===== config.mk =====
export PLATFORM = ihp-sg13g2
export DESIGN_NAME = ipv4_rx_layer
export DESIGN_NICKNAME = d
export VERILOG_FILES = /design/src/rtl/net_pkg.sv /design/src/rtl/ones_comp_fold.sv /design/src/rtl/ipv4_rx_layer.sv
export SDC_FILE = /design/constraint.sdc
export NUM_CORES = 1
export LEC_CHECK = 0
export BUFFER_PORTS_ARGS = -buffer_cell sg13g2_buf_2
export CAP_MARGIN = 20
export CORE_MARGIN = 22
export CORE_UTILIZATION = 60
export CTS_CLUSTER_SIZE = 7
export DETAILED_ROUTE_END_ITERATION = 10
export GPL_TIMING_DRIVEN = 0
export PLACE_DENSITY = 0.81
export SYNTH_ARGS = -nofsm -noshare
export SYNTH_HDL_FRONTEND = slang
export SYNTH_HIERARCHICAL = 1
export SYNTH_SLANG_ARGS = --single-unit

===== constraint.sdc =====
create_clock -name clk -period 14.2 [get_ports clk]
set_input_delay 0.71 -clock clk [delete_from_list [all_inputs] [get_ports clk]]
set_output_delay 0.71 -clock clk [all_outputs]
set_load 0.005 [all_outputs]

===== src/rtl/net_pkg.sv =====
// Shared IPv4 receive-path types and constants.
// Latency: n/a (declarations only).
// Backpressure: n/a.
//
// Holds the receive FSM state enum and the IPv4 header constants used by the
// network and transport stages.
package net_pkg;

  typedef enum logic [1:0] {
    IDLE    = 2'd0,
    HEADER  = 2'd1,
    PAYLOAD = 2'd2,
    DROP    = 2'd3
  } state_t;

  localparam logic [3:0] IPV4_VER = 4'd4;
  localparam logic [3:0] IHL_MIN  = 4'd5;
  localparam logic [7:0] PROT_TCP = 8'd6;
  localparam logic [7:0] PROT_UDP = 8'd17;

endpackage


===== src/rtl/ones_comp_fold.sv =====
// One's-complement fold of a 32-bit plain sum down to 16 bits.
// Latency: combinational.
// Backpressure: none.
//
// Ports:
//   sum  - 32-bit plain binary sum of 16-bit halves
//   fold - 16-bit one's-complement result (two end-around folds)
module ones_comp_fold (
  input  logic [31:0] sum,
  output logic [15:0] fold
);

  logic [16:0] s1;

  // The first fold can carry out at most once; the second fold absorbs that
  // carry and cannot overflow again.
  always_comb begin
    s1   = {1'b0, sum[31:16]} + {1'b0, sum[15:0]};
    fold = s1[15:0] + {15'd0, s1[16]};
  end

endmodule


===== src/rtl/ipv4_rx_layer.sv =====
// IPv4 receive stage: parse/validate the header, strip it and padding, forward the payload.
// Latency: 1 cycle from an accepted payload word to upper_op/upper_data.
// Backpressure: none; downstream must take one word per cycle.
//
// Ports:
//   clk, rst_n                      - clock, async active-low reset
//   rcv_op_st/rcv_op/rcv_op_end     - link-layer word strobes, rcv_data the word
//   local_ip                        - this node's address (quasi-static)
//   upper_op_st/upper_op/upper_op_end, upper_data - payload word stream
//   upper_data_len, prot_type, pseudo_crc_sum,
//   source_addr_o, dest_addr_o      - per-datagram metadata for transport_layer
//   drop_o, len_err_o               - one-cycle event pulses
module ipv4_rx_layer
  import net_pkg::*;
#(
  parameter bit ADDR_FILTER_EN = 1'b1
) (
  input  logic        clk,
  input  logic        rst_n,
  input  logic        rcv_op_st,
  input  logic        rcv_op,
  input  logic        rcv_op_end,
  input  logic [31:0] rcv_data,
  input  logic [31:0] local_ip,
  output logic        upper_op_st,
  output logic        upper_op,
  output logic        upper_op_end,
  output logic [31:0] upper_data,
  output logic [15:0] upper_data_len,
  output logic [7:0]  prot_type,
  output logic [15:0] pseudo_crc_sum,
  output logic [31:0] source_addr_o,
  output logic [31:0] dest_addr_o,
  output logic        drop_o,
  output logic        len_err_o
);

  state_t      state;
  logic [3:0]  hw;
  logic [3:0]  ver_q;
  logic [3:0]  ihl_q;
  logic [15:0] tlen_q;
  logic        mf_q;
  logic [12:0] off_q;
  logic [7:0]  proto_q;
  logic [31:0] src_q;
  logic [31:0] dst_q;
  logic [31:0] hdr_acc;
  logic [14:0] rem;
  logic        first_q;

  logic [3:0]  last_hw;
  logic        hdr_last;
  logic [15:0] ihl_bytes;
  logic [15:0] pay_len;
  logic [31:0] dst_eff;
  logic [31:0] hdr_sum;
  logic [31:0] ps_sum;
  logic [16:0] rem_round;
  logic [15:0] hdr_fold;
  logic [15:0] ps_fold;
  logic        hdr_bad;

  always_comb begin
    // A malformed IHL below the minimum still runs through the fixed
    // 5-word header so the decision point is always after the addresses.
    last_hw   = (ihl_q < IHL_MIN) ? 4'd4 : (ihl_q - 4'd1);
    hdr_last  = (hw == last_hw);
    ihl_bytes = {10'd0, ihl_q, 2'b00};
    pay_len   = tlen_q - ihl_bytes;
    // With no options the destination word is the deciding word itself and
    // has not been registered yet.
    dst_eff   = (hw == 4'd4) ? rcv_data : dst_q;
    hdr_sum   = hdr_acc + {16'd0, rcv_data[31:16]} + {16'd0, rcv_data[15:0]};
    ps_sum    = {16'd0, src_q[31:16]} + {16'd0, src_q[15:0]}
              + {16'd0, dst_eff[31:16]} + {16'd0, dst_eff[15:0]}
              + {24'd0, proto_q} + {16'd0, pay_len};
    rem_round = {1'b0, pay_len} + 17'd3;
    // tlen <= 4*IHL covers both a short total length and an empty payload.
    hdr_bad   = (ver_q != IPV4_VER) || (ihl_q < IHL_MIN) || (tlen_q <= ihl_bytes)
             || (hdr_fold != 16'hFFFF) || mf_q || (off_q != 13'd0)
             || (ADDR_FILTER_EN && (dst_eff != local_ip));
  end

  ones_comp_fold u_hdr_fold (
    .sum  (hdr_sum),
    .fold (hdr_fold)
  );

  ones_comp_fold u_ps_fold (
    .sum  (ps_sum),
    .fold (ps_fold)
  );

  always_ff @(posedge clk or negedge rst_n) begin
    if (!rst_n) begin
      state          <= IDLE;
      hw             <= 4'd0;
      ver_q          <= 4'd0;
      ihl_q          <= 4'd0;
      tlen_q         <= 16'd0;
      mf_q           <= 1'b0;
      off_q          <= 13'd0;
      proto_q        <= 8'd0;
      src_q          <= 32'd0;
      dst_q          <= 32'd0;
      hdr_acc        <= 32'd0;
      rem            <= 15'd0;
      first_q        <= 1'b0;
      upper_op_st    <= 1'b0;
      upper_op       <= 1'b0;
      upper_op_end   <= 1'b0;
      upper_data     <= 32'd0;
      upper_data_len <= 16'd0;
      prot_type      <= 8'd0;
      pseudo_crc_sum <= 16'd0;
      source_addr_o  <= 32'd0;
      dest_addr_o    <= 32'd0;
      drop_o         <= 1'b0;
      len_err_o      <= 1'b0;
    end else begin
      upper_op_st  <= 1'b0;
      upper_op     <= 1'b0;
      upper_op_end <= 1'b0;
      upper_data   <= 32'd0;
      drop_o       <= 1'b0;
      len_err_o    <= 1'b0;

      if (rcv_op && rcv_op_st) begin
        // A start word always restarts parsing; an interrupted payload is
        // reported but its last forwarded word never gets an end strobe.
        ver_q   <= rcv_data[31:28];
        ihl_q   <= rcv_data[27:24];
        tlen_q  <= rcv_data[15:0];
        hdr_acc <= {16'd0, rcv_data[31:16]} + {16'd0, rcv_data[15:0]};
        mf_q    <= 1'b0;
        off_q   <= 13'd0;
        proto_q <= 8'd0;
        src_q   <= 32'd0;
        dst_q   <= 32'd0;
        rem     <= 15'd0;
        first_q <= 1'b0;
        hw      <= 4'd1;
        if ((state == PAYLOAD) || rcv_op_end) len_err_o <= 1'b1;
        state   <= rcv_op_end ? IDLE : HEADER;
      end else if (rcv_op) begin
        case (state)
          HEADER: begin
            hdr_acc <= hdr_sum;
            hw      <= hw + 4'd1;
            case (hw)
              4'd1: begin
                mf_q  <= rcv_data[13];
                off_q <= rcv_data[12:0];
              end
              4'd2: proto_q <= rcv_data[23:16];
              4'd3: src_q   <= rcv_data;
              4'd4: dst_q   <= rcv_data;
              default: ;
            endcase
            if (hdr_last) begin
              upper_data_len <= pay_len;
              prot_type      <= proto_q;
              pseudo_crc_sum <= ps_fold;
              source_addr_o  <= src_q;
              dest_addr_o    <= dst_eff;
              rem            <= rem_round[16:2];
              first_q        <= 1'b1;
              if (hdr_bad) begin
                drop_o <= 1'b1;
                state  <= DROP;
              end else if (rcv_op_end) begin
                len_err_o <= 1'b1;
                state     <= IDLE;
              end else begin
                state <= PAYLOAD;
              end
            end else if (rcv_op_end) begin
              len_err_o <= 1'b1;
              state     <= IDLE;
            end
          end
          PAYLOAD: begin
            upper_op    <= 1'b1;
            upper_data  <= rcv_data;
            upper_op_st <= first_q;
            first_q     <= 1'b0;
            rem         <= rem - 15'd1;
            if ((rem == 15'd1) || rcv_op_end) begin
              upper_op_end <= 1'b1;
              state        <= IDLE;
              if (rem != 15'd1) len_err_o <= 1'b1;
            end
          end
          default: ;
        endcase
      end
    end
  end

endmodule


==> impl_results.rst, run 1 <==
.. list-table::
   :header-rows: 1

   * - Metric
     - Value
   * - Run status
     - completed
   * - Finished layout cell area
     - 48790 um^2
   * - Cell chosen for the clock root
     - buf_8
   * - CTS-repair resized insts
     - 0
   * - Largest net degree at the start of global routing
     - 11
   * - Layout Area Growth over Synthesis
     - 13.76%
   * - Most frequent cell after synthesis
     - nand2_1
   * - Layout Nets
     - 3649
   * - Number of diodes added for antenna fixing
     - 0
   * - Post-synth top area cell
     - dfrbpq_1
   * - H-tree depth
     - 3
   * - Wire length on Metal2
     - 55.08 mm
   * - Pins over their fanout limit
     - 0
   * - Max-slew violation count
     - 0
   * - Crit path max-delay cell type
     - nor4_1
   * - Share of final-layout standard cells stronger than drive strength 1
     - 0.08959
   * - Area of the core
     - 70620 um^2
   * - Number of clock buffers inserted by TritonCTS
     - 53
   * - Hold_ws
     - 0.2794 ns
   * - Sequential cell area fraction in the yosys report
     - 0.3484
   * - Final hold violation count
     - 0
   * - Worst-case vdd ir drop
     - 2.409 mV
   * - Final worst-path setup slack
     - 5.519 ns
   * - Horizontal die dimension
     - 311.4 um
   * - Post-route fraction of the period consumed by the critical path
     - 0.6113
   * - Largest buffer count on any clock path
     - 3
   * - Fin Clk Skew
     - 0.01971 ns
   * - Number of routed nets with antenna violations
     - 0
   * - Post-synthesis cell type count
     - 43
   * - Metal3 routed WL
     - 48.62 mm
   * - Post-layout min period
     - 8.681 ns
   * - Critical path capture point type
     - register
   * - Power density relative to cell area
     - 75.04 nW/um^2
   * - Required time of the worst setup path
     - 14.42 ns
   * - HPWL after DPL
     - 99.69 mm
   * - Setup-violating endpoint count in the final report
     - 0
   * - Measured slew at the worst slew-check pin
     - 0.5650 ns
   * - Flop and latch count out of synthesis
     - 305
   * - Initial antenna violation count
     - 0
   * - Post-synth top flop
     - dfrbpq_1
   * - Fmax achieved
     - 115.2 MHz
   * - RSZ-0062 raised after global routing
     - no
   * - Clock insertion delay at the later pin of the skew report
     - 0.35 ns
   * - Hold-fix buffer count after cts
     - 0
   * - Static power due to leakage
     - 1669 nW
   * - Final WL
     - 120.7 mm
   * - Via/cell ratio
     - 6.956
   * - Final design utilization
     - 0.6909
   * - Top Ports
     - 210
   * - CP max stage delay
     - 0.45 ns
   * - Type of the worst setup path
     - in -> reg
   * - TritonCTS clock tree
     - done
   * - Global routing usage summed across all routing layers
     - 0.1575
   * - Maximum net fanout on the critical path
     - 8
   * - Clock Sink Count
     - 305
   * - Vert. Die Dim
     - 311.4 um
   * - Post-Syn Instances
     - 3091
   * - Routability congestion estimate
     - 0.5338
   * - Number of violations reported at the end of detailed-routing iteration 0
     - 2524
   * - Vias in the first global route
     - 22970
   * - Starting density of the core
     - 0.6073
   * - Synth area leaders
     - dfrbpq_1 (35%), xnor2_1 (7.2%), mux2_1 (6.4%), nand2_1 (6.1%), o21ai_1 (5.6%)
   * - Drt wl/cell
     - 33.68 um
   * - Cell Area, Synth
     - 42890 um^2
   * - Total die area
     - 96950 um^2
   * - Post-CTS Setup Inserts
     - 0
   * - Post-placement worst setup slack
     - 5.373 ns
   * - Arrival time at the worst endpoint
     - 8.90 ns
   * - Vias
     - 24920
   * - Worst min path class
     - reg -> reg
   * - Type of origin of the critical path
     - primary input
   * - Total global routing overflow
     - 0
   * - Top cell type's share of synthesized area
     - 0.3484
   * - Count of yosys warnings during synthesis
     - 5
   * - Max-cap violations
     - 0
   * - Number of iterations in the first detailed-routing pass
     - 5
   * - Post-synthesis area per instance
     - 13.88 um^2
   * - Normalized max-slew margin
     - 0.7747
   * - Worst-path clk slew
     - 0.03 ns
   * - Metal4 layer wire length in the routed design
     - 16.67 mm
   * - Most frequent cells after synthesis
     - nand2_1 (360), dfrbpq_1 (305), buf_1 (289)
   * - Tap Count
     - 0
   * - Buffers added on ports
     - 186
   * - Remaining DRCs
     - 0
   * - Cell Area, Placed
     - 46380 um^2
   * - Wire length of the first global-routing pass
     - 174.6 mm
   * - Final sum of negative setup slack
     - 0 ns
   * - Site row count
     - 70
-- metrics by stage --
stage                     cells  total power (W)
after floorplan            3151         0.002426
after global placement     3337         0.002713
after detailed placement   3525         0.002794
after CTS                  3583         0.003613
after global routing       3583         0.003819
final                      3583         0.003661
-- registers in the layout (all words and copies together) (netlist names), 2 cells and up --
signal / cells
upper_data_len: 16
rem: 15
dst_q: 32
state: 2
off_q: 13
dest_addr_o: 32
hdr_acc: 32
ver_q: 4
hw: 4
tlen_q: 16
source_addr_o: 32
prot_type: 8
pseudo_crc_sum: 16
ihl_q: 4
proto_q: 8
upper_data: 32
src_q: 32
-- logic make-up (layout without fill, tap and decap cells) --
kind of cell | Yosys count | in the layout | share of synthesized area
AOI/OAI and AO/OA | 677 | 677 | 0.1581
DFF | 305 | 305 | 0.3484
muxes | 156 | 156 | 0.06617
other | 1 | 61 | 0.0001692
buffers and inverters | 462 | 894 | 0.07979
and+or+nand+nor | 1145 | 1145 | 0.2306
xor gates and xnor gates | 345 | 345 | 0.1168
-- layer usage --
metal	global-route usage	part of all wire
Metal5	0	0.0025
Metal3	0.2275	0.40
Metal2	0.3862	0.46
Metal4	0.03683	0.14
-- area by class of cell --
cell class	count	area [um^2]
multi-input cells	2323	24520
inverters	125	680.4
tie cells	61	442.7
plain buffers	337	2742
repair buffers	374	3052
fillers	3406	21830
clock buffers	58	2413
flip-flops and latches	305	14940
-- critical path: cells and delay by family --
family / cells / cell delay, ns
AND/OR/NAND/NOR: 22 / 4.56
buffers and inverters: 6 / 0.77
AO/OA/AOI/OAI: 12 / 1.92
XOR/XNOR: 3 / 0.94
-- worst paths after layout --
| path | start | cells after the start | end | slack, ns |
|---|---|---|---|---|
| max in group asynchronous | rst_n | 7 | dest_addr_o[20] | 11.98 |
| hold / removal | source_addr_o[15] | 2 | source_addr_o[15] | 0.28 |
| setup / recovery | rcv_data[19] | 43 | len_err_o | 5.52 |
| setup reg to reg | hdr_acc[1] | 42 | len_err_o | 6.18 |
| hold reg to reg | source_addr_o[15] | 2 | source_addr_o[15] | 0.28 |
| min in group asynchronous | rst_n | 2 | upper_data_len[11] | 0.84 |
-- where the power goes --
group	internal, W	total (W)	switching, W
Sequential	0.00129	0.00133	0.0000312
Clock	0.000539	0.000824	0.000284
Combinational	0.000602	0.00151	0.000908
Total	0.00244	0.00366	0.00122
-- cells in the final DEF (no fill, tap or decap), types with 49 or more instances in the layout --
master	n
and2_1	89
nand4_1	50
tielo	61
nand3_1	70
a21o_1	64
or2_1	49
xor2_1	133
a21oi_1	226
inv_1	125
nor3_1	84
buf_1	477
xnor2_1	212
mux2_1	152
buf_16	49
buf_2	213
a22oi_1	69
dfrbpq_1	305
nand2_1	360
o21ai_1	266
nand2b_1	54
nor2_1	230
a221oi_1	49
Power figures use the tool's default switching activity.
==> run 2, diff against run 1 <==
--- a/config.mk
+++ b/config.mk
@@ -5,6 +5,7 @@
 export SDC_FILE = /design/constraint.sdc
 export NUM_CORES = 1
 export LEC_CHECK = 0
+export ABC_AREA = 1
 export BUFFER_PORTS_ARGS = -buffer_cell sg13g2_buf_2
 export CAP_MARGIN = 20
 export CORE_MARGIN = 22
@@ -12,7 +13,7 @@
 export CTS_CLUSTER_SIZE = 7
 export DETAILED_ROUTE_END_ITERATION = 10
 export GPL_TIMING_DRIVEN = 0
-export PLACE_DENSITY = 0.81
+export PLACE_DENSITY = 0.82
 export SYNTH_ARGS = -nofsm -noshare
 export SYNTH_HDL_FRONTEND = slang
 export SYNTH_HIERARCHICAL = 1
==> constraint.sdc (replaced) <==
create_clock -name clk -period 8.1 [get_ports clk]
set_input_delay 0.405 -clock clk [delete_from_list [all_inputs] [get_ports clk]]
set_output_delay 0.405 -clock clk [all_outputs]
set_load 0.005 [all_outputs]
==> run 2 against run 1 <==
Net effect:
- flip-flop and latch count unchanged
- sequential power grew 100%
- routed wire length shrank 23%
- clock-buffer cell count unchanged
- register-to-register slack worse by 5.3 ns
- combinational power rose by 130%
==> impl_results.rst, run 2 <==
.. list-table::
   :header-rows: 1

   * - Metric
     - Value
   * - Starting density of the core
     - 0.6047
   * - Final worst-path setup slack
     - 0.7774 ns
   * - Site row count
     - 64
   * - Post-synth top flop
     - dfrbpq_1
   * - Reg-to-reg startpoint
     - hdr_acc[2]
   * - Top Ports
     - 210
   * - Top cell type's share of synthesized area
     - 0.4197
   * - Pins over their fanout limit
     - 0
   * - CTS-repair resized insts
     - 0
   * - Type of origin of the critical path
     - primary input
   * - Worst-path clk slew
     - 0.03 ns
   * - Post-layout min period
     - 7.323 ns
   * - Static power due to leakage
     - 1400 nW
   * - Startpoint of the lowest-slack hold path
     - rcv_op_st
   * - Share of final-layout standard cells stronger than drive strength 1
     - 0.1289
   * - Post-synthesis area per instance
     - 13.60 um^2
   * - Power density relative to cell area
     - 185.9 nW/um^2
   * - Worst hold path endpoint
     - upper_op_end
   * - Fill count
     - 2789
   * - Worst-case vdd ir drop
     - 6.902 mV
   * - Type of the worst setup path
     - in -> reg
   * - CP max stage delay
     - 0.39 ns
   * - Setup-violating endpoint count in the final report
     - 0
   * - Most frequent cells after synthesis
     - nand2_1 (465), dfrbpq_1 (305), inv_1 (302)
   * - Post-Syn Instances
     - 2617
   * - Number of routed nets with antenna violations
     - 0
   * - Fmax achieved
     - 136.6 MHz
   * - Layout Area Growth over Synthesis
     - 14.71%
   * - Post-synthesis cell type count
     - 37
   * - Hold-fix buffer count after cts
     - 0
   * - RSZ-0062 raised after global routing
     - no
   * - Synth area leaders
     - dfrbpq_1 (42%), nand2_1 (9.5%), o21ai_1 (6.5%), xnor2_1 (5.8%), nor2_1 (5.2%)
   * - Share of cell area taken by muxes after synthesis
     - 0.01478
   * - First element of the critical path
     - rcv_data[16]
   * - Normalized max-slew margin
     - 0.7868
   * - Combinational family with the most area after synthesis
     - simple AND/OR/NAND/NOR gates
   * - Buffers added on ports
     - 189
   * - Length in cells of the worst reg-to-reg path
     - 57
   * - Register-to-Register Setup Slack
     - 0.92 ns
   * - Worst hold stages
     - 2
   * - Maximum net fanout on the critical path
     - 8
   * - Horizontal die dimension
     - 287.6 um
   * - Non-filler cells in the finished layout
     - 3017
   * - Worst min path class
     - in -> reg
   * - HPWL after DPL
     - 75.69 mm
   * - Compound-gate portion of the synthesized area
     - 0.1156
   * - Total global routing overflow
     - 0
   * - Tap Count
     - 0
   * - Vert. Die Dim
     - 287.6 um
   * - Routability congestion estimate
     - 0.5288
   * - Run status
     - completed
   * - Largest net degree at the start of global routing
     - 9
   * - Register cell area after layout
     - 14940 um^2
   * - Xor/xnor share of the synthesized area
     - 0.1011
   * - Number of iterations in the first detailed-routing pass
     - 5
   * - Flop and latch count out of synthesis
     - 305
   * - Largest buffer count on any clock path
     - 3
   * - H-tree depth
     - 3
   * - R2R Path End
     - len_err_o
   * - Max-slew violation count
     - 0
   * - Cell occurring most often along the worst timing path
     - nand2_1
   * - Simple-gate share of the synthesized area
     - 0.2646
   * - Total die area
     - 82710 um^2
   * - Most frequent cell after synthesis
     - nand2_1
   * - Remaining DRCs
     - 0
   * - Vias
     - 19420
   * - Post-placement worst setup slack
     - 0.5815 ns
   * - Measured slew at the worst slew-check pin
     - 0.5345 ns
   * - Number of cells after detailed placement
     - 2959
   * - Required time of the worst setup path
     - 8.28 ns
   * - Layout Nets
     - 3083
   * - Wire length of the first global-routing pass
     - 136.1 mm
   * - Cell chosen for the clock root
     - buf_8
   * - Number of clock buffers inserted by TritonCTS
     - 53
   * - Sequential cell area fraction in the yosys report
     - 0.4197
   * - Crit path max-delay cell type
     - nor3_1
   * - Count of yosys warnings during synthesis
     - 5
   * - Critical path capture point type
     - register
   * - Leading cell type in the layout, fill and taps excluded
     - nand2_1
   * - Number of violations reported at the end of detailed-routing iteration 0
     - 1673
   * - Cell Area, Synth
     - 35600 um^2
   * - Arrival time at the worst endpoint
     - 7.50 ns
   * - Clock Sink Count
     - 305
   * - Fin Clk Skew
     - 0.01603 ns
   * - Final hold violation count
     - 0
   * - Vias in the first global route
     - 18070
   * - Final sum of negative setup slack
     - 0 ns
   * - Number of diodes added for antenna fixing
     - 0
   * - Global routing usage summed across all routing layers
     - 0.1456
   * - Total area of multi-input combinational cells
     - 17660 um^2
   * - Most frequent cells in the layout
     - nand2_1 (465), dfrbpq_1 (305), inv_1 (302), o21ai_1 (255), nor2_1 (253)
   * - Drt wl/cell
     - 30.86 um
   * - Total chip power
     - 0.007592 W
   * - TritonCTS clock tree
     - done
   * - Initial antenna violation count
     - 0
   * - Area of the core
     - 58870 um^2
   * - Final WL
     - 93.11 mm
   * - Post-synth top area cell
     - dfrbpq_1
   * - Post-route fraction of the period consumed by the critical path
     - 0.9040
   * - Clock insertion delay at the later pin of the skew report
     - 0.33 ns
   * - Post-CTS Setup Inserts
     - 0
   * - Via/cell ratio
     - 6.436
   * - Max-cap violations
     - 0
run 2: cell count changes after synthesis, moves of 70 or more:
cell / before / now
xnor2_1: 212 / 142
nand2_1: 360 / 465
nand3_1: 70 / 162
buf_1: 289 / 98
and2_1: 89 / 13
mux2_1: 152 / 29
a21oi_1: 226 / 154
inv_1: 125 / 302
run 2: how the worst max path moves through the flow:
stage          slack, ns   endpoint  depth (start not counted)
4_1_cts             0.90  len_err_o                         58
5_1_grt             0.10  len_err_o                         58
2_1_floorplan       2.35  len_err_o                         60
3_5_place_dp        0.58  len_err_o                         60
3_3_place_gp        0.89  len_err_o                         60
6_report            0.78  len_err_o                         58
run 2: worst max-delay path, delay by kind of cell:
| kind | cells | cell delay, ns |
|---|---|---|
| xor+xnor | 1 | 0.19 |
| buf+inv | 5 | 0.56 |
| compound gates | 6 | 0.75 |
| simple gates | 46 | 5.60 |
run 2: power breakdown:
part           total, W  switching, W  internal, W
clock network   0.00143      0.000488     0.000945
registers       0.00270      0.000144      0.00256
logic           0.00346       0.00210      0.00135
run 2: logic make-up (layout without fill, tap and decap cells):
kind of cell / count (synthesis) / after routing
simple gates: 1147 / 1147
buf+inv: 446 / 818
compound gates: 441 / 441
flops: 305 / 305
xor+xnor: 248 / 248
mux: 29 / 29
other cells: 1 / 29
run 2: through the flow:
step / utilization / hold WS (ns) / instance area [um^2]
floorplan: - / 0.2562 / 35810
finish: 0.6937 / 0.2488 / 40840
global route: 0.6937 / 0.2268 / 40840
global placement: 0.6373 / 0.2742 / 37520
detailed placement: 0.6527 / 0.2791 / 38430
CTS: 0.6937 / 0.2199 / 40840
run 2: layout make-up:
class,instances,share of cell area
clock buffers,58,0.05909
plain buffers,132,0.03070
flip-flops and latches,305,0.3659
multi-input cells,1865,0.4324
inverters,314,0.04256
repair buffers,314,0.06420
tie cells,29,0.005153
run 2: layer usage:
layer,global-route usage,routed length [um],vias up
Metal1,-,-,9327
Metal2,0.3574,43570,8926
Metal3,0.2223,39670,1131
Metal4,0.01924,9458,33
Metal5,0,419,-
==> run 3, diff against run 2 <==
--- a/config.mk
+++ b/config.mk
@@ -8,12 +8,14 @@
 export ABC_AREA = 1
 export BUFFER_PORTS_ARGS = -buffer_cell sg13g2_buf_2
 export CAP_MARGIN = 20
+export CELL_PAD_IN_SITES_DETAIL_PLACEMENT = 1
+export CELL_PAD_IN_SITES_GLOBAL_PLACEMENT = 2
 export CORE_MARGIN = 22
-export CORE_UTILIZATION = 60
+export CORE_UTILIZATION = 38
 export CTS_CLUSTER_SIZE = 7
 export DETAILED_ROUTE_END_ITERATION = 10
 export GPL_TIMING_DRIVEN = 0
-export PLACE_DENSITY = 0.82
+export PLACE_DENSITY_LB_ADDON = 0.1
 export SYNTH_ARGS = -nofsm -noshare
 export SYNTH_HDL_FRONTEND = slang
 export SYNTH_HIERARCHICAL = 1
==> run 3 against run 2 <==
Net effect:
- worst setup slack gained 0.057 ns
- final area grew 0.69%
- clock-buffer cell count unchanged
- die area rose by 48%
- critical path depth did not move
- global-route usage down 2.9 points
- combinational power about the same
- clock skew down 0.0068 ns
- clock power up 9%
==> impl_results.rst, run 3 (synthesis results as in run 2) <==
.. list-table::
   :header-rows: 1

   * - Metric
     - Value
   * - Switching Fraction
     - 0.3626
   * - Worst hold stages
     - 2
   * - Global routing usage summed across all routing layers
     - 0.1170
   * - Type of the worst setup path
     - in -> reg
   * - Max-cap violations
     - 0
   * - Required time of the worst setup path
     - 8.24 ns
   * - Type of origin of the critical path
     - primary input
   * - Measured slew at the worst slew-check pin
     - 0.5446 ns
   * - Normalized max-slew margin
     - 0.7828
   * - Routability congestion estimate
     - 0.5141
   * - Pins over their fanout limit
     - 0
   * - Clock Power Share
     - 0.201
   * - Area of the core
     - 92460 um^2
   * - Layout Area Growth over Synthesis
     - 15.50%
   * - CP max stage delay
     - 0.29 ns
   * - Buffers added on ports
     - 189
   * - Cell Area, Placed
     - 38430 um^2
   * - Tap Count
     - 0
   * - Hold-fix buffer count after cts
     - 0
   * - Post-layout min period
     - 7.266 ns
   * - Number of routed nets with antenna violations
     - 0
   * - Number of clock buffers inserted by TritonCTS
     - 53
   * - Total die area
     - 122600 um^2
   * - Max-slew violation count
     - 0
   * - Layout Nets
     - 3090
   * - TritonCTS clock tree
     - done
   * - Critical path capture point type
     - register
   * - Site row count
     - 80
   * - Largest net degree at the start of global routing
     - 9
   * - Fmax achieved
     - 137.6 MHz
   * - Largest delay contributor family on the critical path
     - simple AND/OR/NAND/NOR gates
   * - Crit path max-delay cell type
     - nand3_1
   * - Startpoint of the lowest-slack hold path
     - dest_addr_o[19]
   * - Combinational power share
     - 0.451
   * - Vias in the first global route
     - 19360
   * - Drt wl/cell
     - 36.75 um
   * - Final sum of negative setup slack
     - 0 ns
   * - H-tree depth
     - 3
   * - Number of violations reported at the end of detailed-routing iteration 0
     - 1045
   * - Starting density of the core
     - 0.3850
   * - Worst-case vdd ir drop
     - 6.698 mV
   * - Number of diodes added for antenna fixing
     - 0
   * - Wire length of the first global-routing pass
     - 158.1 mm
   * - Finished layout cell area
     - 41120 um^2
   * - RSZ-0062 raised after global routing
     - no
   * - Worst-path clk slew
     - 0.02 ns
   * - Final design utilization
     - 0.4447
   * - Worst hold path endpoint
     - dest_addr_o[19]
   * - Fill count
     - 6630
   * - Run status
     - completed
   * - Share of final-layout standard cells stronger than drive strength 1
     - 0.1296
   * - Vert. Die Dim
     - 350.1 um
   * - Post-route fraction of the period consumed by the critical path
     - 0.8970
   * - Maximum net fanout on the critical path
     - 8
   * - Cell occurring most often along the worst timing path
     - nand2_1
   * - R2R Path End
     - len_err_o
   * - Total area of multi-input combinational cells
     - 17680 um^2
   * - Fin Clk Skew
     - 0.009273 ns
   * - Number of iterations in the first detailed-routing pass
     - 5
   * - Setup-violating endpoint count in the final report
     - 0
   * - Static power due to leakage
     - 3154 nW
   * - Part of the power in registers
     - 0.348
   * - Clock Sink Count
     - 305
   * - Length in cells of the worst reg-to-reg path
     - 57
   * - Via/cell ratio
     - 6.190
   * - HPWL after DPL
     - 93.02 mm
   * - Worst min path class
     - reg -> reg
   * - Register cell area after layout
     - 14940 um^2
   * - Final WL
     - 111.1 mm
   * - Internal power consumption
     - 0.004941 W
   * - Remaining DRCs
     - 0
   * - Register-to-Register Setup Slack
     - 1.01 ns
   * - Clock insertion delay at the later pin of the skew report
     - 0.29 ns
   * - Initial antenna violation count
     - 0
   * - Final hold violation count
     - 0
   * - Arrival time at the worst endpoint
     - 7.41 ns
   * - Top Ports
     - 210
   * - Leading cell type in the layout, fill and taps excluded
     - nand2_1
   * - Largest buffer count on any clock path
     - 3
   * - Horizontal die dimension
     - 350.1 um
   * - Power density relative to cell area
     - 188.6 nW/um^2
   * - Cell chosen for the clock root
     - buf_16
   * - Most frequent cells in the layout
     - nand2_1 (465), dfrbpq_1 (305), inv_1 (302), o21ai_1 (255), nor2_1 (253)
   * - CP Buf/Inv Count
     - 6
   * - Vias
     - 18720
   * - Switch Pwr
     - 0.002813 W
   * - Total global routing overflow
     - 0
   * - Reg-to-reg startpoint
     - hdr_acc[1]
run 3: cell types whose count changed in the layout (fill, tap and decap cells not counted):
cell    delta
buf_8      -8
nor3_1     -1
nor3_2     +1
buf_1      +6
buf_16     +9
nor4_1     -1
nor4_2     +1
run 3: stage by stage:
step / worst slack (ns) / std cells / total power (W) / hold slack (ns)
after global placement: 0.2422 / 2834 / 0.006092 / 0.2763
after global routing: 0.01719 / 3024 / 0.008282 / 0.2612
final: 0.8340 / 3024 / 0.007757 / 0.2852
after floorplan: 2.351 / 2645 / 0.005232 / 0.2562
after detailed placement: 0.01708 / 2960 / 0.006212 / 0.2811
after CTS: 0.3355 / 3018 / 0.007771 / 0.2565
run 3: how the worst max path moves through the flow:
stage	from	endpoint	slack, ns	cells after the start
finish	rcv_data[1]	len_err_o	0.83	58
detailed placement	rcv_data[1]	len_err_o	0.02	57
global route	rcv_data[1]	len_err_o	0.02	59
CTS	rcv_data[1]	len_err_o	0.34	57
floorplan	rcv_data[1]	len_err_o	2.35	60
global placement	rcv_data[1]	len_err_o	0.24	60
run 3: metal layers:
| metal | routed length, um | GRT usage |
|---|---|---|
| Metal2 | 59180 | 0.2928 |
| Metal3 | 48320 | 0.1821 |
| Metal4 | 3633 | 0.004599 |
| Metal5 | 7 | 0 |
run 3: layout make-up:
| type | instances | share of cell area |
|---|---|---|
| sequential | 305 | 0.3634 |
| buffer | 132 | 0.03049 |
| clock buffer | 58 | 0.06345 |
| multi-input combinational | 1865 | 0.4299 |
| tie | 29 | 0.005118 |
| timing repair buffer | 321 | 0.06539 |
| inverter | 314 | 0.04227 |
run 3: power groups by stage:
stage / clock network, W / logic [W] / registers, W
finish: 0.00156 / 0.00349 / 0.00270
global route: 0.00162 / 0.00393 / 0.00273
CTS: 0.00156 / 0.00351 / 0.00271
detailed placement: 0 / 0.00349 / 0.00272
global placement: 0 / 0.00336 / 0.00274
floorplan: 0 / 0.00255 / 0.00268
run 3: worst reg2reg max path, delay by kind of cell (launching register included):
| kind | cells | stage delay, ns |
|---|---|---|
| AO/OA/AOI/OAI | 6 | 0.79 |
| AND/OR/NAND/NOR | 43 | 5.05 |
| buffers and inverters | 6 | 0.63 |
| XOR/XNOR | 2 | 0.32 |
| flip-flops | 1 | 0.18 |
run 3: timing repair:
| action | CTS | global route |
|---|---|---|
| setup buffers | 0 | 6 |
| setup endpoints to repair | 0 | 4 |
| resized for setup | 0 | 2 |
| hold endpoints to repair | 0 | 0 |
